`src/rtl/mat_mem_loader_pkg.sv`:
```
// Shared sizing table, FSM encoding and word-count helpers for the matrix loader and multiplier.
// Also provides the `CLOG2 macro used for address and counter widths.
`ifndef MAT_MEM_LOADER_PKG_SV
`define MAT_MEM_LOADER_PKG_SV

`define CLOG2(x) (((x) <= 1) ? 1 : $clog2(x))

package mat_mem_loader_pkg;

    typedef enum logic [1:0] {
        StIdle = 2'd0,
        StLoad = 2'd1,
        StDone = 2'd2
    } loader_state_e;

    function automatic int unsigned set_row_bytes(input string set);
        if (set == "L1") return 104;
        if (set == "L3") return 159;
        if (set == "L5") return 202;
        return 8;
    endfunction

    function automatic int unsigned set_col_bytes(input string set);
        if (set == "L1") return 126;
        if (set == "L3") return 193;
        if (set == "L5") return 278;
        return 8;
    endfunction

    function automatic int unsigned ceil_div(input int unsigned a, input int unsigned b);
        return (a + b - 1) / b;
    endfunction

    // Padded rows each start on a fresh word; otherwise the stream packs densely.
    function automatic int unsigned mat_words(input int unsigned row_bytes,
                                              input int unsigned col_bytes,
                                              input int unsigned n_gf,
                                              input bit          row_pad);
        if (row_pad) return col_bytes * ceil_div(row_bytes, n_gf);
        return ceil_div(row_bytes * col_bytes, n_gf);
    endfunction

endpackage

`endif

```
`src/rtl/mat_mem_loader_byte_packer.sv`:
```
// Packs a byte stream MSB-first into N_GF-byte words; a word closes when full or on last.
// Unfilled lanes of a short word read as zero.
module mat_mem_loader_byte_packer #(
    parameter int unsigned N_GF      = 8,
    parameter int unsigned PROC_SIZE = N_GF * 8
) (
    input  logic                 clk,
    input  logic                 rst,
    input  logic                 push,
    input  logic                 last,
    input  logic [7:0]           data,
    output logic [PROC_SIZE-1:0] word,
    output logic                 word_valid
);

    localparam int unsigned LW = `CLOG2(N_GF);

    logic [LW-1:0]        lane_q;
    logic [PROC_SIZE-1:0] shreg_q;
    logic [PROC_SIZE-1:0] shifted;
    logic [PROC_SIZE-1:0] aligned;
    logic [PROC_SIZE-1:0] word_q;
    logic                 word_valid_q;
    logic                 lane_full;

    assign lane_full = (lane_q == LW'(N_GF - 1));

    // Newest byte sits in the low lane; left-align so lane 0 ends up in the MSBs.
    always_comb begin
        shifted = (shreg_q << 8) | PROC_SIZE'(data);
        aligned = shifted << (8 * (N_GF - 1 - int'(lane_q)));
    end

    always_ff @(posedge clk) begin
        if (rst) begin
            lane_q       <= '0;
            shreg_q      <= '0;
            word_q       <= '0;
            word_valid_q <= 1'b0;
        end else begin
            word_valid_q <= 1'b0;
            if (push) begin
                if (last || lane_full) begin
                    lane_q       <= '0;
                    shreg_q      <= '0;
                    word_q       <= aligned;
                    word_valid_q <= 1'b1;
                end else begin
                    lane_q  <= lane_q + LW'(1);
                    shreg_q <= shifted;
                end
            end
        end
    end

    assign word       = word_q;
    assign word_valid = word_valid_q;

endmodule

```
`src/rtl/mat_mem_loader.sv`:
```
// Writer side of the matrix RAM: streams H' bytes in, writes packed words from address 0.
// Define MAT_LOADER_ROW_PAD_EN to start every matrix row on a fresh word.
module mat_mem_loader
    import mat_mem_loader_pkg::*;
#(
    parameter string       PARAMETER_SET      = "L5",
    parameter int unsigned MAT_ROW_SIZE_BYTES = set_row_bytes(PARAMETER_SET),
    parameter int unsigned MAT_COL_SIZE_BYTES = set_col_bytes(PARAMETER_SET),
    parameter int unsigned N_GF               = 8,
    parameter int unsigned PROC_SIZE          = N_GF * 8,
`ifdef MAT_LOADER_ROW_PAD_EN
    localparam bit          ROW_PAD     = 1'b1,
`else
    localparam bit          ROW_PAD     = 1'b0,
`endif
    localparam int unsigned TOTAL_BYTES = MAT_ROW_SIZE_BYTES * MAT_COL_SIZE_BYTES,
    localparam int unsigned WPR         = ceil_div(MAT_ROW_SIZE_BYTES, N_GF),
    localparam int unsigned WORDS       = mat_words(MAT_ROW_SIZE_BYTES, MAT_COL_SIZE_BYTES,
                                                    N_GF, ROW_PAD),
    localparam int unsigned AW          = `CLOG2(WORDS)
) (
    input  logic                 i_clk,
    input  logic                 i_rst,
    input  logic                 i_start,
    input  logic [7:0]           i_byte,
    input  logic                 i_byte_valid,
    output logic                 o_byte_ready,
    output logic [AW-1:0]        o_mem_addr,
    output logic [PROC_SIZE-1:0] o_mem_data,
    output logic                 o_mem_wen,
    output logic                 o_busy,
    output logic                 o_done
);

    localparam int unsigned   CW        = `CLOG2(TOTAL_BYTES + 1);
    localparam logic [CW-1:0] TotalCnt  = CW'(TOTAL_BYTES);
    localparam logic [AW-1:0] LastAddr  = AW'(WORDS - 1);

    loader_state_e        state_q, state_d;
    logic [CW-1:0]        byte_cnt_q, byte_cnt_d;
    logic [AW-1:0]        addr_q, addr_d;
    logic                 start_load;
    logic                 xfer;
    logic                 last_byte;
    logic                 close_word;
    logic [PROC_SIZE-1:0] word;
    logic                 word_valid;

    assign start_load   = (state_q == StIdle) && i_start;
    assign o_byte_ready = (state_q == StLoad) && (byte_cnt_q != TotalCnt);
    assign xfer         = i_byte_valid && o_byte_ready;
    assign last_byte    = (byte_cnt_q == TotalCnt - CW'(1));

`ifdef MAT_LOADER_ROW_PAD_EN
    localparam int unsigned RW = `CLOG2(MAT_ROW_SIZE_BYTES);

    logic [RW-1:0] row_byte_q;
    logic          row_end;

    assign row_end    = (row_byte_q == RW'(MAT_ROW_SIZE_BYTES - 1));
    assign close_word = last_byte || row_end;

    always_ff @(posedge i_clk) begin
        if (i_rst || start_load) begin
            row_byte_q <= '0;
        end else if (xfer) begin
            row_byte_q <= row_end ? '0 : row_byte_q + RW'(1);
        end
    end
`else
    assign close_word = last_byte;
`endif

    mat_mem_loader_byte_packer #(
        .N_GF      (N_GF),
        .PROC_SIZE (PROC_SIZE)
    ) u_byte_packer (
        .clk        (i_clk),
        .rst        (i_rst),
        .push       (xfer),
        .last       (close_word),
        .data       (i_byte),
        .word       (word),
        .word_valid (word_valid)
    );

    always_comb begin
        state_d    = state_q;
        byte_cnt_d = byte_cnt_q;
        addr_d     = addr_q;
        case (state_q)
            StIdle: begin
                if (i_start) begin
                    state_d    = StLoad;
                    byte_cnt_d = '0;
                    addr_d     = '0;
                end
            end
            StLoad: begin
                if (xfer) byte_cnt_d = byte_cnt_q + CW'(1);
                if (word_valid) begin
                    // Saturate so the address stays inside the RAM after the final word.
                    if (addr_q != LastAddr) addr_d = addr_q + AW'(1);
                    if (byte_cnt_q == TotalCnt) state_d = StDone;
                end
            end
            StDone:  state_d = StIdle;
            default: state_d = StIdle;
        endcase
    end

    always_ff @(posedge i_clk) begin
        if (i_rst) begin
            state_q    <= StIdle;
            byte_cnt_q <= '0;
            addr_q     <= '0;
        end else begin
            state_q    <= state_d;
            byte_cnt_q <= byte_cnt_d;
            addr_q     <= addr_d;
        end
    end

    assign o_mem_addr = addr_q;
    assign o_mem_data = word;
    assign o_mem_wen  = word_valid;
    assign o_busy     = (state_q != StIdle);
    assign o_done     = (state_q == StDone);

endmodule

```
`config.mk`:
```
export PLATFORM = ihp-sg13g2
export DESIGN_NAME = mat_mem_loader
export DESIGN_NICKNAME = d
export VERILOG_FILES = /design/src/rtl/mat_mem_loader_pkg.sv /design/src/rtl/mat_mem_loader_byte_packer.sv /design/src/rtl/mat_mem_loader.sv
export SDC_FILE = /design/constraint.sdc
export NUM_CORES = 1
export LEC_CHECK = 0
export BUFFER_PORTS_ARGS = -buffer_cell sg13g2_buf_2
export CAP_MARGIN = 20
export CORE_ASPECT_RATIO = 0.75
export CORE_UTILIZATION = 60
export DETAILED_ROUTE_END_ITERATION = 8
export PLACE_DENSITY = 0.83
export SKIP_CTS_REPAIR_TIMING = 1
export SYNTH_ARGS = -nofsm -noshare
export SYNTH_HDL_FRONTEND = slang
export SYNTH_SLANG_ARGS = --single-unit
```
`constraint.sdc`:
```
create_clock -name i_clk -period 4.35 [get_ports i_clk]
set_clock_uncertainty 0.2 [all_clocks]
set_input_delay 0.6525 -clock i_clk [delete_from_list [all_inputs] [get_ports i_clk]]
set_output_delay 0.6525 -clock i_clk [all_outputs]
set_load 0.005 [all_outputs]
```
== After elaboration in Yosys (flattened, before gate mapping) ==
Cells that the tools add are included.
Operators by class
  $add $sub $neg: 4
  equal/unequal tests: 12
  shift operators: 1
  mux-type cells: 14
  bitwise operators: 2
  reduce and logical (&&, ||, !) cells: 11
Operator list (count)
  64-bit by 8-bit bitwise OR with 64-bit output: 1
  64-bit by 32-bit left shift with 64-bit output: 1
  56-bit 2-to-1 mux: 1
  13-bit 2-to-1 mux: 3
  16-bit equality test (second input constant): 2
  16-bit 2-to-1 mux: 2
  16-bit one-hot mux with 2 select lines: 1
  13-bit one-hot mux with 2 select lines: 1
  16-bit by 1-bit adder with 16-bit output (second input constant): 1
  16-bit != test (second input constant): 1
  13-bit by 1-bit adder with 13-bit output (second input constant): 1
  13-bit != test (second input constant): 1
  2-bit by 1-bit != test with 1-bit output (second input constant): 4
  2-bit 2-to-1 mux: 3
  3-bit AND reduction: 2
  2-bit one-hot mux with 2 select lines: 1
  4-bit AND reduction: 1
  2-bit nonzero test: 2
  3-bit by 3-bit subtractor with 4-bit output (first input constant): 1
  3-bit by 1-bit adder with 3-bit output (second input constant): 1
  3-bit equality test (second input constant): 1
  3-bit 2-to-1 mux: 1
  2-bit by 1-bit equality test with 1-bit output (second input constant): 1
  2-bit equality test (second input constant): 1
  other kinds (8): 9
Storage, ports and cells
  flip-flop bits (word level): 155
  bits of input ports: 12
  output and inout bits: 81
  logic and storage cells: 51

== Depth between registers and ports, before layout ==
Gate-level depths: netlist (run 1).
  depth after elaboration: 5
  mapped depth: 11
  mapped depth without buffers: 6

== Hierarchy ==
Synthesis (run 1) repeated with hierarchy kept, for this count alone.
Second synthesis, totals
  cell total of the unflattened synthesis: 848
  area, all modules: 15057.2 um^2
By module, submodules not included
  mat_mem_loader_byte_packer: times used 1, cells an instance 661, area each 12005.4 um^2, seq. area each 6074.6 um^2
  mat_mem_loader: times used 1, cells an instance 187, area each 3051.8 um^2, seq. area each 1518.7 um^2

== Worst setup path before layout (run 1) ==
OpenSTA, ideal clock, no wires.
  path kind: input port to flip-flop
  start point: input port i_byte_valid
  end point: register byte_cnt_q[15]
  library setup time: 0.119 ns
  arrival: 1.466 ns
  required time: 4.031 ns
  setup slack: 2.564 ns
  cell stages on the path: 8
  buffers on the path: 2
  path through: nand3b_1 buf_2 nor3_1 and2_1 buf_1 nand4_1 and4_1 or2_1
Between the ends
  longest elaborated chain between the ends: 3
RTL lines
  start: declaration: line mat_mem_loader.sv:26  | input logic i_byte_valid,
  1-bit logical AND: line mat_mem_loader.sv:51  | assign xfer = i_byte_valid && o_byte_ready;
  2-bit by 1-bit != test with 1-bit output (no source line)
  3-bit AND reduction (no source line)
  end signal: assignment: line mat_mem_loader.sv:119  | byte_cnt_q <= byte_cnt_d;
  end: declaration: line mat_mem_loader.sv:40  | logic [CW-1:0] byte_cnt_q, byte_cnt_d;
No other way between the ends.
A chain may end at the register's enable or synchronous reset.

== Final worst setup path (run 1) ==
  start point: input port i_byte_valid
  end point: register u_byte_packer.word_q[32] (netlist: u_byte_packer.word[32])
Between the ends
  longest elaborated chain between the ends: 2
RTL lines
  1-bit logical AND: line mat_mem_loader.sv:51
  2-bit AND reduction (no source line)
  end signal: assignment: line mat_mem_loader_byte_packer.sv:46  | word_q <= aligned;
  end: declaration: line mat_mem_loader_byte_packer.sv:22  | logic [PROC_SIZE-1:0] word_q;
No other way between the ends.

==> parameters.txt, run 1 <==
Parameter                              Value

Clock network
  TritonCTS clock tree    built
  Clock Sinks    155
  Level count of the clock H-tree    5
  Reg clk slew, reported paths    0.03 ns
  Total clock buffers created by CTS    49
  Later-pin clock latency in the skew report    0.37 ns
  Buffer cell driving the clock tree root    sg13g2_buf_8
  Number of buffers on the longest clock path    3

Timing
  Worst hold-check slack    0.0826 ns
  Max-slew violations    0
  Slew at the pin with the worst max-slew slack    0.523 ns
  Final setup vio count    0
  Post-route setup TNS    0 ns
  Max frequency    400 MHz
  Post-layout min period    2.50 ns
  Final Hold Fails    0
  Number of max-fanout violations in the final report    1
  Portion of the clock cycle consumed by the worst path in the final layout    0.575
  Setup repair after global routing missed its margin    false
  Setup slack after layout    1.85 ns
  Max transition margin    0.792

Route
  Vias    7407
  Average wire per standard cell    26.3 um
  Via/cell ratio    5.98
  Post-detailed-routing wire length    32500 um
  Count of TritonRoute iterations in the first routing pass    4
  Routed wire length on Metal4    1500 um
  Count of unresolved DRC violations after routing    0
  Antenna Nets Post-Route    0
  Routed Metal2 length    15600 um
  Starting DRC count in detailed routing    404
  Detail Route Metal3 WL    15400 um

Worst setup path
  Slowest-stage cell, CP    sg13g2_a21oi_1
  Setup slack, reg-to-reg    1.89 ns
  CP Buf/Inv Count    6
  Cell family with most CP delay    buffers and inverters
  Worst setup EP type    register
  Category of the worst setup path launch point    primary input
  Critical Path Fanout Max    8
  Critical path start-end classification    in -> reg
  Slowest stage delay, CP    0.33 ns
  WP data arrival    2.52 ns
  CP Data Required Time    4.37 ns
  List of cells traversed by the critical path    buf_2 -> nand3b_1 -> a21oi_1 -> buf_1 -> and2_1 -> buf_1 -> buf_1 -> buf_1 -> buf_1 -> nor2_1 -> nor3_1
  Crit path top cell by count    sg13g2_buf_1

Cells and area
  Antenna diodes    0
  Post-layout net count    1247
  Layout Cells excl Fill    1238
  Layout cell share with drive strength beyond 1    0.122
  Total non-filler cell area in the finished layout    18500 um2
  Total of fill cells in the finished design    1079
  Signed area change from the synthesized netlist to the final layout    21.4%

Floorplanning
  Area enclosed by the die boundary    37800 um2
  Starting Density    0.610
  Well tap count    0
  Die width    219 um
  Num rows    36
  IO Count    93
  Core area    25000 um2
  Die Ht    173 um

Logic synthesis
  Synthesized netlist cell count    935
  Main synth FF type    sg13g2_dfrbpq_1
  Synthesized area divided by synthesized cell count    16.3 um2
  Number of distinct library cells after synthesis    35
  Yosys warnings    1
  Sequential element share of the synthesized area    0.499
  Flip-flop and latch count after synthesis    155
  Post-synthesis cell area    15200 um2

Worst hold path
  HP Class    reg -> reg

Placed design
  Pre-CTS setup slack    1.56 ns
  Routability congestion estimate from global placement    0.463
  Area after detailed placement    16900 um2
  Final HPWL from detailed placement    24900 um
  Number of port buffers    92
  Cells after DPL    1184

Global route
  Global-route total usage across every layer    0.115
  Vias in the first global route    7452
  First-pass GRT wire length    51000 um
  Largest net degree at the start of global routing    17
  Total gr overflow    0
  Antenna violations before repair    0

Power and ir drop
  Leakage component of the power    521 nW
  Peak supply drop    2800 uV
  Cell area power density    198 nW/um2

Run status
  Violations in the final reports    fanout limit
  Outcome    complete, but fails checks

Flow run
  Number of maximum-capacitance violations    0
where the power goes:
| group | internal (mW) | switching (mW) | total (mW) |
|---|---|---|---|
| combinational | 0.0394 | 0.0911 | 0.131 |
| clock | 1.09 | 0.485 | 1.58 |
| sequential | 1.94 | 0.00663 | 1.94 |
| total | 3.07 | 0.583 | 3.65 |
state kept, by name, indices dropped and copies added (netlist names):
signal and count:
byte_cnt_q 16, o_mem_addr 13, state_q 2, u_byte_packer.lane_q 3, u_byte_packer.shreg_q 56, u_byte_packer.word 64, u_byte_packer.word_valid 1
worst paths after layout:
| check | from | to | depth (start not counted) |
|---|---|---|---|
| setup reg to reg | state_q[0]$_SDFFE_PP0P_ | u_byte_packer.word[32]$_SDFFE_PP0P_ | 10 |
| hold / removal | u_byte_packer.word[1]$_SDFFE_PP0P_ | u_byte_packer.word[1]$_SDFFE_PP0P_ | 2 |
| hold reg to reg | u_byte_packer.word[1]$_SDFFE_PP0P_ | u_byte_packer.word[1]$_SDFFE_PP0P_ | 2 |
| setup / recovery | i_byte_valid | u_byte_packer.word[32]$_SDFFE_PP0P_ | 11 |
area by class of cell:
class	count	area (um2)	share of cell area
Multi-Input combinational cell	671	6630	0.359
Sequential cell	155	7590	0.411
Tie cell	155	1120	0.0609
Clock inverter	5	27.2	0.00147
Timing Repair Buffer	176	1440	0.0782
Clock buffer	49	1500	0.0815
Inverter	27	147	0.00796
per-layer routing:
metal   track usage  vias to the layer above  share of wire
Metal5            0                        -         0.0018
Metal4      0.00542                        5          0.046
Metal3        0.194                      235           0.47
Metal2        0.267                     3392           0.48
Metal1            -                     3775              -
metrics by stage:
| step | power (mW) | utilization |
|---|---|---|
| 2_1_floorplan | 2.05 | - |
| 3_3_place_gp | 2.08 | 0.679 |
| 3_5_place_dp | 2.08 | 0.679 |
| 4_1_cts | 3.65 | 0.740 |
| 5_1_grt | 3.74 | 0.740 |
| 6_report | 3.65 | 0.740 |
cell families (layout without fill, tap and decap cells):
| logic type | Yosys count | in the layout | synth area share |
|---|---|---|---|
| other | 1 | 155 | 0.000477 |
| DFF | 155 | 155 | 0.499 |
| xor gates and xnor gates | 13 | 13 | 0.0124 |
| muxes | 51 | 51 | 0.0726 |
| buffers and inverters | 108 | 257 | 0.0647 |
| and+or+nand+nor | 395 | 395 | 0.212 |
| AOI/OAI and AO/OA | 212 | 212 | 0.139 |
Yosys cell counts, drive strengths merged, types with 12 or more instances:
cell type  instances  area, um2
o21ai             62        562
a22oi             16        174
and2              27        245
nand2            187       1360
inv               27        147
mux2              42        762
a21oi            104        960
dfrbpq           155       7590
nand3             12        109
nor2              88        642
a21o              12        152
buf               81        836
a221oi            18        261
nor3              39        361
placed cells by master (no fill, tap or decap), types with 2 or more instances in the layout:
master / synthesis / final
sg13g2_tiehi: 1 / 155
sg13g2_dfrbpq_1: 155 / 155
sg13g2_or2_1: 4 / 4
sg13g2_buf_1: 44 / 84
sg13g2_nor4_1: 4 / 4
sg13g2_xor2_1: 9 / 9
sg13g2_inv_1: 27 / 32
sg13g2_xnor2_1: 4 / 4
sg13g2_buf_8: 8 / 33
sg13g2_nand2b_1: 5 / 5
sg13g2_nor4_2: 3 / 3
sg13g2_a21oi_2: 3 / 3
sg13g2_and4_1: 3 / 3
sg13g2_and2_1: 27 / 27
sg13g2_nand3_1: 12 / 12
sg13g2_nor2b_1: 3 / 3
sg13g2_nand3b_1: 6 / 6
sg13g2_nor2_1: 87 / 87
sg13g2_buf_16: 0 / 16
sg13g2_a21oi_1: 101 / 101
sg13g2_nand4_1: 9 / 9
sg13g2_a21o_1: 12 / 12
sg13g2_buf_2: 17 / 92
sg13g2_a22oi_1: 16 / 16
sg13g2_mux4_1: 9 / 9
sg13g2_o21ai_1: 62 / 62
sg13g2_a221oi_1: 18 / 18
sg13g2_mux2_1: 42 / 42
sg13g2_nor3_1: 38 / 38
sg13g2_nand2_2: 2 / 2
sg13g2_nand2_1: 185 / 185
sg13g2_and3_1: 4 / 4
tightest hold or removal path, cell delays in order, from the launching register on:
cell and delay [ns]:
sg13g2_dfrbpq_1 0.17, sg13g2_nand2_1 0.04, sg13g2_o21ai_1 0.04
Power figures use the tool's default switching activity.
==> run 2, diff against run 1 <==
- CORE_UTILIZATION: 60 -> 59
- PLACE_DENSITY: 0.83 -> 0.82
- clock period: 4.35 -> 2.3 ns (I/O delays scaled with it)
==> run 2 against run 1 <==
Against the previous run:
- the run still ends with fanout limit unresolved
- combinational power up 99%
- clock power rose by 90%
- worst hold slack improved by 0.0015 ns
- non-clock buffer count is 17 higher
- register-to-register slack got worse by 1.7 ns
- final cell count grew 1.4%
- die area increased by 1.4%
- wire length rose by 2.6%
- clock-buffer cell count unchanged
- sequential share of layout area shrank 0.52 points
- global-route usage barely moved
- power grew 90%
==> parameters.txt, run 2 (synthesized netlist as in run 1, its figures left out) <==
Parameter                              Value

Clock network
  Number of buffers on the longest clock path    3
  Total clock buffers created by CTS    49
  Level count of the clock H-tree    5
  Later-pin clock latency in the skew report    0.37 ns
  Reg clk slew, reported paths    0.03 ns
  Buffer cell driving the clock tree root    sg13g2_buf_8
  Clock Sinks    155
  TritonCTS clock tree    built

Floorplanning
  Die Ht    174 um
  Area enclosed by the die boundary    38400 um2
  IO Count    93
  Well tap count    0
  Die width    220 um
  Starting Density    0.605
  Core area    25100 um2
  Num rows    36

Cells and area
  Layout cell share with drive strength beyond 1    0.127
  Antenna diodes    0
  Signed area change from the synthesized netlist to the final layout    23.0%
  Post-layout net count    1264
  Flip-flop count of the largest register after layout    64
  Final core utilization    0.744
  Most frequent standard cell in the layout excluding fill and tap cells    sg13g2_nand2_1
  Top library cells by usage in the layout, fill and taps aside    185 x sg13g2_nand2_1, 155 x sg13g2_dfrbpq_1, 155 x sg13g2_tiehi, 100 x sg13g2_a21oi_1, 98 x sg13g2_buf_2

Route
  Average wire per standard cell    26.6 um
  Detail Route Metal3 WL    15800 um
  Routed wire length on Metal4    1680 um
  Via/cell ratio    6.01
  Count of unresolved DRC violations after routing    0
  Post-detailed-routing wire length    33400 um
  Antenna Nets Post-Route    0
  Starting DRC count in detailed routing    433
  Highest metal used    Metal5
  Routed Metal2 length    15900 um
  Count of TritonRoute iterations in the first routing pass    4
  Vias    7542

Timing
  Post-layout min period    2.08 ns
  Max transition margin    0.828
  Post-route setup TNS    0 ns
  Slew at the pin with the worst max-slew slack    0.430 ns
  Final Hold Fails    0
  Max-slew violations    0
  Final setup vio count    0
  Number of max-fanout violations in the final report    1
  Max frequency    481 MHz
  Setup repair after global routing missed its margin    false
  Portion of the clock cycle consumed by the worst path in the final layout    0.904

Worst setup path
  Cell family with most CP delay    simple AND/OR/NAND/NOR gates
  WP data arrival    2.09 ns
  Critical Path Fanout Max    8
  Crit path top cell by count    sg13g2_buf_1
  Setup slack, reg-to-reg    0.22 ns
  CP Data Required Time    2.31 ns
  Critical path destination    u_byte_packer.word[37]$_SDFFE_PP0P_
  CP Buf/Inv Count    2
  Crit Reg-Reg Endpoint    u_byte_packer.word[37]$_SDFFE_PP0P_
  Critical Path Start    byte_cnt_q[3]$_SDFFE_PP0P_
  Category of the worst setup path launch point    register
  Critical path start-end classification    reg -> reg
  Slowest stage delay, CP    0.28 ns
  List of cells traversed by the critical path    nand2_1 -> nor4_1 -> a21oi_2 -> nand2_2 -> buf_1 -> buf_1 -> a221oi_1 -> nor3_1
  Slowest-stage cell, CP    sg13g2_nor4_1
  R2r worst-path depth    8
  Worst r2r src    byte_cnt_q[3]$_SDFFE_PP0P_
  WP depth    8
  Worst setup EP type    register

Flow run
  Number of maximum-capacitance violations    0

Global route
  Largest net degree at the start of global routing    17
  Total gr overflow    0
  Global-route total usage across every layer    0.114
  First-pass GRT wire length    51500 um
  Antenna violations before repair    0
  Vias in the first global route    7594

Power and ir drop
  Cell area power density    371 nW/um2
  Leakage component of the power    520 nW
  Total chip power    6.94 mW
  Peak supply drop    5930 uV

Placed design
  Routability congestion estimate from global placement    0.518
  Final HPWL from detailed placement    24800 um
  Number of port buffers    92

Worst hold path
  HP Class    reg -> reg

Run status
  Violations in the final reports    fanout limit
  Outcome    complete, but fails checks
==> run 2: cell count changes in the layout (fill, tap and decap cells not counted), sizes merged <==
cell	previous run	this run
buf	225	232
dlygate4sd3	0	10
==> run 2: where the power goes <==
| part | internal (mW) | switching, mW |
|---|---|---|
| clock | 2.07 | 0.930 |
| combinational | 0.0859 | 0.175 |
| sequential | 3.66 | 0.0118 |
==> run 2: layout make-up <==
cell class | instances | area [um2]
Clock buffer | 49 | 1500
Clock inverter | 5 | 27.2
Fill cell | 1078 | 6440
Inverter | 27 | 147
Multi-Input combinational cell | 671 | 6630
Sequential cell | 155 | 7590
Tie cell | 155 | 1120
Timing Repair Buffer | 193 | 1680
==> run 2: how the worst min path moves through the flow <==
stage / from / endpoint / slack (ns) / cells after the start
2_1_floorplan: u_byte_packer.word[0]$_SDFFE_PP0P_ / u_byte_packer.word[0]$_SDFFE_PP0P_ / 0.07 / 2
3_3_place_gp: u_byte_packer.word[0]$_SDFFE_PP0P_ / u_byte_packer.word[0]$_SDFFE_PP0P_ / 0.07 / 2
3_5_place_dp: u_byte_packer.word[1]$_SDFFE_PP0P_ / u_byte_packer.word[1]$_SDFFE_PP0P_ / 0.08 / 2
4_1_cts: i_rst / o_mem_addr[11]$_SDFFE_PP0P_ / -0.05 / 2
5_1_grt: u_byte_packer.word[3]$_SDFFE_PP0P_ / u_byte_packer.word[3]$_SDFFE_PP0P_ / 0.10 / 2
6_report: u_byte_packer.word[3]$_SDFFE_PP0P_ / u_byte_packer.word[3]$_SDFFE_PP0P_ / 0.08 / 2
==> run 2: metal layers <==
metal	vias to the layer above	GRT usage
Metal5	-	0
Metal3	278	0.196
Metal1	3808	-
Metal2	3452	0.263
Metal4	4	0.00489
==> run 2: per-stage QoR <==
stage          hold slack [ns]  instance area, um2  setup WS (ns)  cells
2_1_floorplan           0.0702               16300          0.807   1089
3_3_place_gp            0.0734               17000          0.292   1191
3_5_place_dp            0.0768               17000          0.267   1191
4_1_cts                -0.0527               18500          0.215   1245
5_1_grt                  0.104               18700         0.0975   1255
6_report                0.0841               18700          0.220   1255
==> run 2: worst min-delay path: stages (launching register included) <==
cell             delay [ns]
sg13g2_dfrbpq_1        0.17
sg13g2_nand2_1         0.04
sg13g2_o21ai_1         0.04
